**src/rtl/float_pkg.sv**
```systemverilog
// Shared float types and helpers for the streaming float arithmetic units.
// The helpers take the field widths as arguments and return 64-bit words that callers size-cast.
package float_pkg;

  typedef enum logic [1:0] {FC_ZERO, FC_NORM, FC_INF, FC_NAN} float_class_t;

  typedef struct packed {
    logic invalid;
    logic overflow;
    logic underflow;
    logic inexact;
  } float_flags_t;

  function automatic int bias(input int exp_w);
    return (1 << (exp_w - 1)) - 1;
  endfunction

  function automatic logic [63:0] pack(input logic s, input logic [63:0] e, input logic [63:0] m,
                                       input int exp_w, input int man_w);
    logic [63:0] emask;
    logic [63:0] mmask;
    emask = (64'd1 << exp_w) - 64'd1;
    mmask = (64'd1 << man_w) - 64'd1;
    return (64'(s) << (exp_w + man_w)) | ((e & emask) << man_w) | (m & mmask);
  endfunction

  function automatic logic [63:0] qnan(input int exp_w, input int man_w);
    return pack(1'b0, 64'hFFFF_FFFF_FFFF_FFFF, 64'd1 << (man_w - 1), exp_w, man_w);
  endfunction

endpackage

```
**src/rtl/float_round_pack.sv**
```systemverilog
// Combinational normalise / round-to-nearest-even / special-result select for a raw product.
module float_round_pack
  import float_pkg::*;
#(
  parameter int EXP_W = 8,
  parameter int MAN_W = 23,
  localparam int FW = 1 + EXP_W + MAN_W,
  localparam int PW = 2 * MAN_W + 2
) (
  input  logic                    i_sign,
  input  logic signed [EXP_W+1:0] i_exp,
  input  logic [PW-1:0]           i_prod,
  input  float_class_t            i_cls,
  output logic [FW-1:0]           o_res,
  output float_flags_t            o_flags
);
  localparam logic [FW-1:0] QNAN = FW'(qnan(EXP_W, MAN_W));
  localparam logic signed [EXP_W+1:0] EMAX = $signed({2'b00, {EXP_W{1'b1}}});

  logic [PW-1:0]           w_norm;
  logic signed [EXP_W+1:0] w_exp_n, w_exp_f;
  logic [MAN_W:0]          w_mant;
  logic                    w_g, w_r, w_s, w_inc, w_ovf, w_uf;
  logic [MAN_W+1:0]        w_rnd;
  logic [MAN_W-1:0]        w_frac;

  // Product lies in [1,4): align the leading one to the top bit.
  assign w_norm  = i_prod[PW-1] ? i_prod : {i_prod[PW-2:0], 1'b0};
  assign w_exp_n = i_exp + {{(EXP_W+1){1'b0}}, i_prod[PW-1]};
  assign w_mant  = w_norm[PW-1:MAN_W+1];
  assign w_g     = w_norm[MAN_W];
  assign w_r     = w_norm[MAN_W-1];
  assign w_s     = |w_norm[MAN_W-2:0];
  assign w_inc   = w_g & (w_r | w_s | w_mant[0]);
  assign w_rnd   = {1'b0, w_mant} + {{(MAN_W+1){1'b0}}, w_inc};
  assign w_frac  = w_rnd[MAN_W+1] ? w_rnd[MAN_W:1] : w_rnd[MAN_W-1:0];
  assign w_exp_f = w_exp_n + {{(EXP_W+1){1'b0}}, w_rnd[MAN_W+1]};
  assign w_ovf   = (w_exp_f >= EMAX);
  assign w_uf    = w_exp_f[EXP_W+1] | (w_exp_f == '0);

  always_comb begin
    o_flags = '0;
    o_res   = FW'(pack(i_sign, 64'(w_exp_f), 64'(w_frac), EXP_W, MAN_W));
    case (i_cls)
      FC_NAN: begin
        o_res = QNAN;
        o_flags.invalid = 1'b1;
      end
      FC_INF:  o_res = {i_sign, {EXP_W{1'b1}}, {MAN_W{1'b0}}};
      FC_ZERO: o_res = {i_sign, {(FW-1){1'b0}}};
      default: begin
        if (w_ovf) begin
          o_res = {i_sign, {EXP_W{1'b1}}, {MAN_W{1'b0}}};
          o_flags.overflow = 1'b1;
          o_flags.inexact  = 1'b1;
        end else if (w_uf) begin
          o_res = {i_sign, {(FW-1){1'b0}}};
          o_flags.underflow = 1'b1;
          o_flags.inexact   = 1'b1;
        end else begin
          o_flags.inexact = w_g | w_r | w_s;
        end
      end
    endcase
  end

endmodule

```
**src/rtl/float_mul_stream.sv**
```systemverilog
// Streaming float multiplier: capture -> unpack -> multiply -> round/pack, global stall on backpressure.
module float_mul_stream
  import float_pkg::*;
#(
  parameter int EXP_W = 8,
  parameter int MAN_W = 23,
  parameter int TAG_W = 4,
  localparam int FW = 1 + EXP_W + MAN_W
) (
  input  logic             clk,
  input  logic             rst,
  input  logic             in_valid,
  output logic             in_ready,
  input  logic [FW-1:0]    a,
  input  logic [FW-1:0]    b,
  input  logic [TAG_W-1:0] in_tag,
  output logic             out_valid,
  input  logic             out_ready,
  output logic [FW-1:0]    out,
  output logic [TAG_W-1:0] out_tag,
  output logic [3:0]       out_flags,
  output logic             busy
);
  localparam int STAGES = 3;
  localparam int PW = 2 * MAN_W + 2;
  localparam logic [EXP_W+1:0] BIAS = (EXP_W+2)'(bias(EXP_W));

  typedef struct packed {
    logic [FW-1:0]    a;
    logic [FW-1:0]    b;
    logic [TAG_W-1:0] tag;
  } s0_t;

  typedef struct packed {
    logic             sign;
    logic [EXP_W+1:0] exp;
    logic [MAN_W:0]   ma;
    logic [MAN_W:0]   mb;
    float_class_t     cls;
    logic [TAG_W-1:0] tag;
  } s1_t;

  typedef struct packed {
    logic             sign;
    logic [EXP_W+1:0] exp;
    logic [PW-1:0]    prod;
    float_class_t     cls;
    logic [TAG_W-1:0] tag;
  } s2_t;

  logic [STAGES:0]  r_vld_pipe;
  s0_t              r_s0;
  s1_t              r_s1, w_s1;
  s2_t              r_s2, w_s2;
  logic [FW-1:0]    r_out, w_res;
  logic [TAG_W-1:0] r_out_tag;
  float_flags_t     r_flags, w_flags;
  float_class_t     w_ca, w_cb;
  logic             w_stall;

  function automatic float_class_t classify(input logic [EXP_W-1:0] e, input logic [MAN_W-1:0] f);
    if (e == '0) return FC_ZERO;
    if (&e) return (f != '0) ? FC_NAN : FC_INF;
    return FC_NORM;
  endfunction

  assign w_ca = classify(r_s0.a[FW-2:MAN_W], r_s0.a[MAN_W-1:0]);
  assign w_cb = classify(r_s0.b[FW-2:MAN_W], r_s0.b[MAN_W-1:0]);

  // Denormals classify as zero, so the hidden bit can be forced to 1 unconditionally.
  always_comb begin
    w_s1.sign = r_s0.a[FW-1] ^ r_s0.b[FW-1];
    w_s1.exp  = {2'b00, r_s0.a[FW-2:MAN_W]} + {2'b00, r_s0.b[FW-2:MAN_W]} - BIAS;
    w_s1.ma   = {1'b1, r_s0.a[MAN_W-1:0]};
    w_s1.mb   = {1'b1, r_s0.b[MAN_W-1:0]};
    w_s1.tag  = r_s0.tag;
    if (w_ca == FC_NAN || w_cb == FC_NAN ||
        (w_ca == FC_INF && w_cb == FC_ZERO) || (w_ca == FC_ZERO && w_cb == FC_INF))
      w_s1.cls = FC_NAN;
    else if (w_ca == FC_INF || w_cb == FC_INF)
      w_s1.cls = FC_INF;
    else if (w_ca == FC_ZERO || w_cb == FC_ZERO)
      w_s1.cls = FC_ZERO;
    else
      w_s1.cls = FC_NORM;
  end

  always_comb begin
    w_s2.sign = r_s1.sign;
    w_s2.exp  = r_s1.exp;
    w_s2.prod = r_s1.ma * r_s1.mb;
    w_s2.cls  = r_s1.cls;
    w_s2.tag  = r_s1.tag;
  end

  float_round_pack #(.EXP_W(EXP_W), .MAN_W(MAN_W)) u_round_pack (
    .i_sign  (r_s2.sign),
    .i_exp   ($signed(r_s2.exp)),
    .i_prod  (r_s2.prod),
    .i_cls   (r_s2.cls),
    .o_res   (w_res),
    .o_flags (w_flags)
  );

  assign w_stall = r_vld_pipe[STAGES] & ~out_ready;

  always_ff @(posedge clk) begin
    if (rst) begin
      r_vld_pipe <= '0;
      r_s0       <= '0;
      r_s1       <= '0;
      r_s2       <= '0;
      r_out      <= '0;
      r_out_tag  <= '0;
      r_flags    <= '0;
    end else if (!w_stall) begin
      r_vld_pipe <= {r_vld_pipe[STAGES-1:0], in_valid};
      r_s0       <= {a, b, in_tag};
      r_s1       <= w_s1;
      r_s2       <= w_s2;
      if (r_vld_pipe[STAGES-1]) begin
        r_out     <= w_res;
        r_out_tag <= r_s2.tag;
        r_flags   <= w_flags;
      end
    end
  end

  assign in_ready  = ~w_stall;
  assign out_valid = r_vld_pipe[STAGES];
  assign out       = r_out;
  assign out_tag   = r_out_tag;
  assign out_flags = r_flags;
  assign busy      = |r_vld_pipe;

endmodule

```
**config.mk**
```make
export PLATFORM = ihp-sg13g2
export DESIGN_NAME = float_mul_stream
export DESIGN_NICKNAME = d
export VERILOG_FILES = /design/src/rtl/float_pkg.sv /design/src/rtl/float_round_pack.sv /design/src/rtl/float_mul_stream.sv
export SDC_FILE = /design/constraint.sdc
export NUM_CORES = 2
export LEC_CHECK = 0
export BUFFER_PORTS_ARGS = -buffer_cell sg13g2_buf_4
export CORE_ASPECT_RATIO = 0.9
export CORE_MARGIN = 17
export CORE_UTILIZATION = 55
export DETAILED_ROUTE_END_ITERATION = 12
export PLACE_DENSITY = 0.71
export SYNTH_ARGS = -nofsm -noshare
export SYNTH_HDL_FRONTEND = slang
export SYNTH_HIERARCHICAL = 1
export SYNTH_SLANG_ARGS = --single-unit
```
**constraint.sdc**
```tcl
create_clock -name clk -period 6.9 [get_ports clk]
set_input_delay 2.07 -clock clk [delete_from_list [all_inputs] [get_ports clk]]
set_output_delay 2.07 -clock clk [all_outputs]
set_load 0.005 [all_outputs]
```
# ---- After elaboration in Yosys (flattened, before gate mapping)
# Index checks and enable logic that the tools add are counted.
dict set report totals {
  reg_bits 242
  elab_cells 98
  inputBits 72
  output_inout_bits 43
}
dict set report op_classes {
  eq_ne 6
  mux 31
  n_lt_le_gt_ge 1
  n_addsub 5
  reduce_logical 21
  multipliers 1
  n_bitwise 12
}
# operator count
set op_table {}
lappend op_table {{$pmux W32 S3} 1}
lappend op_table {{$mux W32} 2}
lappend op_table {{$mul A24 B24 Y48} 1}
lappend op_table {{$mux W48} 1}
lappend op_table {{$reduce_bool A23 Y1} 2}
lappend op_table {{$or A32 B23 Y32} 1}
lappend op_table {{$or A32 B31 Y32} 1}
lappend op_table {{$add A24 B1 Y25} 1}
lappend op_table {{$mux W23} 1}
lappend op_table {{$reduce_or A22 Y1} 1}
lappend op_table {{$add A10 B1 Y10} 2}
lappend op_table {{$mux W2} 10}
lappend op_table {{$logic_not A8 Y1} 2}
lappend op_table {{$reduce_and A8 Y1} 2}
lappend op_table {{$mux W1} 15}
lappend op_table {{$eq A2 B2 Y1 const B} 6}
lappend op_table {{$ge A10 B9 Y1 const B} 1}
lappend op_table {{$logic_not A10 Y1} 1}
lappend op_table {{$sub A9 B7 Y10 const B} 1}
lappend op_table {{$add A8 B8 Y9} 1}
lappend op_table {{$logic_not A2 Y1} 3}
lappend op_table {{$logic_or A1 B1 Y1} 5}
lappend op_table {{$or A1 B1 Y1} 5}
lappend op_table {{$reduce_or A4 Y1} 1}
lappend op_table {{other kinds (7)} 10}

# ---- Longest topological paths before layout
dict set report logic_depth {
  ltp_word 12
  mapped_depth 42
  ltp_nobuf 30
}

# ---- Hierarchy
# Netlist, hierarchy kept.
# module seq_area_each_um2 n_inst cells_each area_per_inst_um2
set by_module_without_submodules {}
lappend by_module_without_submodules {float_mul_stream 11806.3 1 5938 68295.3}
lappend by_module_without_submodules {float_round_pack 0.0 1 306 3369.2}

# ---- Worst setup path after synthesis
# Ideal clock, no wire load.
dict set report synth_timing {
  kind {input to output}
  start {input out_ready}
  end {output in_ready}
  t_required_ns 4.830
  path_buffers 4
  path_stages 6
  arrival_time_ns 2.544
  setup_slack_ns 2.286
  cell_sequence {nor2b_1 -> buf_1 -> inv_1 -> buf_1 -> buf_4 -> buf_2}
}
dict set report synth_between {
  elab_chain_cells 3
}
# element line
set synth_lines {}
lappend synth_lines {{from (decl)} float_mul_stream.sv:18} ;# input logic out_ready,
lappend synth_lines {{$not A1 Y1} float_mul_stream.sv:105} ;# assign w_stall = r_vld_pipe[STAGES] & ~out_ready;
lappend synth_lines {{$and A1 B1 Y1} float_mul_stream.sv:105}
lappend synth_lines {{$not A1 Y1 (no line)} --}
lappend synth_lines {{to (decl)} float_mul_stream.sv:13} ;# output logic in_ready,
# Every way passes these cells.

# ---- Worst setup path after layout
dict set report layout_timing {
  start {register r_s1[34] (netlist name)}
  end {register r_s2[51] (netlist name)}
}
dict set report layout_between {
  elab_chain_cells 1
}
# element line
set layout_lines {}
lappend layout_lines {{from (decl)} float_mul_stream.sv:53} ;# s1_t r_s1, w_s1;
lappend layout_lines {{from (signal assigned)} float_mul_stream.sv:119} ;# r_s1 <= w_s1;
lappend layout_lines {{$mul A24 B24 Y48} float_mul_stream.sv:91} ;# w_s2.prod = r_s1.ma * r_s1.mb;
lappend layout_lines {{to (signal assigned)} float_mul_stream.sv:120} ;# r_s2 <= w_s2;
lappend layout_lines {{to (decl)} float_mul_stream.sv:54} ;# s2_t r_s2, w_s2;
# Every way passes these cells.
# A chain may end at the register's enable or synchronous reset.

==> reports/results.ini <==
[status]
outcome = complete, no violations

[yosys]
dominantRegCellSynth = dfrbpq_1
syn_avg_cell_area_um2 = 11.48
seq_area_frac_synth_pct = 16.47
yosys_warnings = 4
syn_area_um2 = 71670
netlist_instances = 6244
ys_types = 39
synth-seq-cells = 241

[global_routing]
grt_pass1_wl_mm = 249.6
grt.overflow.total = 0
grt_max_degree = 9
grt_pass1_vias = 38470
grt_usage_pct = 13.13
antenna_found_initial = 5

[finish]
final_cell_count_no_fill = 6441
syn_to_final_growth_pct = 2.795
drive_above_1_share_pct = 3.168
final_util_pct = 56.96
num-nets-final = 6510
stdcell_area_um2 = 73670
fillCellCount = 7691

[die]
fp.coreArea_um2 = 129300
rows = 90
dieArea_um2 = 156000
pin_count = 115
tapCellCount = 0
chipWidth_um = 414.5
start_util_pct = 55.42
die_y_um = 376.5

[job]
drv_cap = 0

[sta]
fin_skew_ns = 0.01525
finalSetupTns_ns = 0
max_freq_mhz = 170.4
rsz0062_at_grt = no
worst_slack_ns = 1.031
drv_fanout = 0
post-route-period-util_pct = 85.06
finalHoldViolations = 0
tightest_slew_ns = 0.6364
drv_slew = 0
slew_headroom_pct = 74.62
period_needed_ns = 5.869
finalSetupViolCount = 0

[power]
power_leakage_nw = 3743
max-vdd-ir-drop_uv = 2093
powerDensity_nw_per_um2 = 58.30

[setup_path]
crit_start = r_s1[34]
cp_slowest_stage_delay_ns = 0.52
cp.arrival_ns = 6.02
cp_common_cell = o21ai_1
cp-end-kind = flip-flop
crit_fanout = 8
slowest_stage = nor4_1
worstPathRequired_ns = 7.06
r2r_start = r_s1[34]
cp.depth = 32
rrSetupSlack_ns = 1.03
reg2reg_to = r_s2[51]
cp-endpoint = r_s2[51]
setup.worst_path.class = flip-flop to flip-flop
crit_buf_inv = 2
r2r_cells = 32
critical-path-top-delay-family = compound AO/OA/AOI/OAI gates
worst_setup_path_start_kind = flip-flop

[route]
dr.first_iter.drc_count = 2389
routed_wl_mm = 163.1
wl_per_cell_um = 25.32
drt_pass1_iterations = 5
final_antenna_net_count = 0
remaining_drc_errors = 0
vias = 40390
via_per_inst = 6.271

[clock_tree]
htreeDepth = 3
holdBufCountCts = 0
cts_tree = built
cts_buffer_depth = 3
cts_buffers = 40
cts_setup_buffers = 0
clk_latency_ns = 0.29
cts_resized = 0
path_clk_slew_ns = 0.03
cts_sinks = 241
cts_root_buf = buf_16

[placement]
place_area_um2 = 71770
numPortBuffers = 114
dp.cells = 6396
gp_congestion = 0.5280
place_worst_setup_slack_ns = 1.142
dpl.hpwl_mm = 137.3

[min_path]
min_path_type = flip-flop to flip-flop

how the worst min path moves through the flow:
stage	from	cells past startpoint	to	slack, ns
5_1_grt	r_s1[0]	2	r_s2[0]	0.31
6_report	r_s1[1]	2	r_s2[1]	0.29
3_3_place_gp	r_s1[2]	2	r_s2[2]	0.28
3_5_place_dp	r_s1[2]	2	r_s2[2]	0.29
4_1_cts	r_s1[1]	2	r_s2[1]	0.29
2_1_floorplan	r_s2[55]	2	r_s2[55]	0.27
logic make-up (layout without fill, tap and decap cells):
group,count (synthesis),in the layout,share of synthesized area (%)
xor gates and xnor gates,1084,1084,21.96
buffers and inverters,744,699,9.788
DFF,241,241,16.47
AOI/OAI and AO/OA,1316,1316,17.98
and+or+nand+nor,2809,2809,32.52
muxes,49,49,1.268
other,1,243,0.01013
layout by cell type, fill, tap and decap left out, drive strengths merged, types with 38 or more instances in the layout:
master / count
a21o: 119
a21oi: 543
a221oi: 55
a22oi: 113
and2: 169
buf: 568
dfrbpq: 241
inv: 131
mux2: 48
nand2: 1360
nand2b: 103
nand3: 107
nand4: 131
nor2: 414
nor2b: 82
nor3: 106
nor4: 59
o21ai: 486
or2: 152
or3: 38
tiehi: 241
xnor2: 831
xor2: 253
Yosys cell counts, types with 12 or more instances:
| library cell | count | share of area, % |
|---|---|---|
| a21o_1 | 118 | 2.1 |
| or2_1 | 152 | 1.9 |
| buf_2 | 99 | 1.3 |
| mux2_1 | 48 | 1.2 |
| nor4_1 | 53 | 0.81 |
| buf_4 | 72 | 1.5 |
| nand2_1 | 1356 | 14 |
| xnor2_1 | 831 | 17 |
| nand2b_1 | 103 | 1.3 |
| nor2_2 | 18 | 0.27 |
| buf_1 | 378 | 3.8 |
| dfrbpq_1 | 241 | 16 |
| and4_1 | 23 | 0.47 |
| nor3_1 | 103 | 1.3 |
| buf_8 | 61 | 2.0 |
| nor2_1 | 396 | 4.0 |
| nand4_1 | 131 | 2.0 |
| a22oi_1 | 113 | 1.7 |
| inv_1 | 130 | 0.99 |
| o21ai_1 | 486 | 6.2 |
| or3_1 | 38 | 0.67 |
| nand3_1 | 107 | 1.4 |
| and3_1 | 29 | 0.51 |
| or4_1 | 12 | 0.24 |
| nor2b_1 | 80 | 1.0 |
| a21oi_1 | 540 | 6.8 |
| a221oi_1 | 55 | 1.1 |
| nand3b_1 | 24 | 0.43 |
| xor2_1 | 253 | 5.1 |
| and2_1 | 169 | 2.1 |
flip-flops by register name, summed over array words and instances, names as in the netlist:
name        flops
out_flags       4
r_vld_pipe      4
r_s1           64
r_s2           65
r_s0           68
out            32
out_tag         4
worst min-delay path, stage by stage, from the launching register on:
cell and delay, ns:
dfrbpq_1 0.17, nand2_1 0.04, a21oi_1 0.05
power by group:
part / internal [mW] / switching, mW / total [mW]
clock: 0.877 / 0.479 / 1.36
combinational: 0.334 / 0.560 / 0.895
sequential: 1.98 / 0.0620 / 2.04
total: 3.19 / 1.10 / 4.30
per-stage QoR:
| stage | power [mW] | hold slack [ns] |
|---|---|---|
| after floorplan | 2.746 | 0.2710 |
| after global placement | 2.914 | 0.2807 |
| after detailed placement | 2.934 | 0.2879 |
| after CTS | 4.289 | 0.2891 |
| after global routing | 4.456 | 0.3103 |
| final | 4.295 | 0.2940 |
layout make-up:
class                           count  area, um2  area share, %
Clock inverter                      1      10.89        0.01478
Inverter                          130      707.6         0.9605
Tie cell                          241       1749          2.374
Clock buffer                       42       1883          2.556
Multi-Input combinational cell   5258      52840          71.72
Sequential cell                   241      11810          16.03
Timing Repair Buffer              526       4663          6.329
Antenna cell                        2      10.89        0.01478
routing by layer:
metal   vias to the layer above  global-route usage (%)  wire length [um]
Metal5                        -                       0               116
Metal4                       21                  0.2657              8793
Metal3                     1187                   23.67             79980
Metal2                    18350                   28.97             74210
Metal1                    20830                       -                 -
No activity file was read; power rests on OpenSTA's default activity.
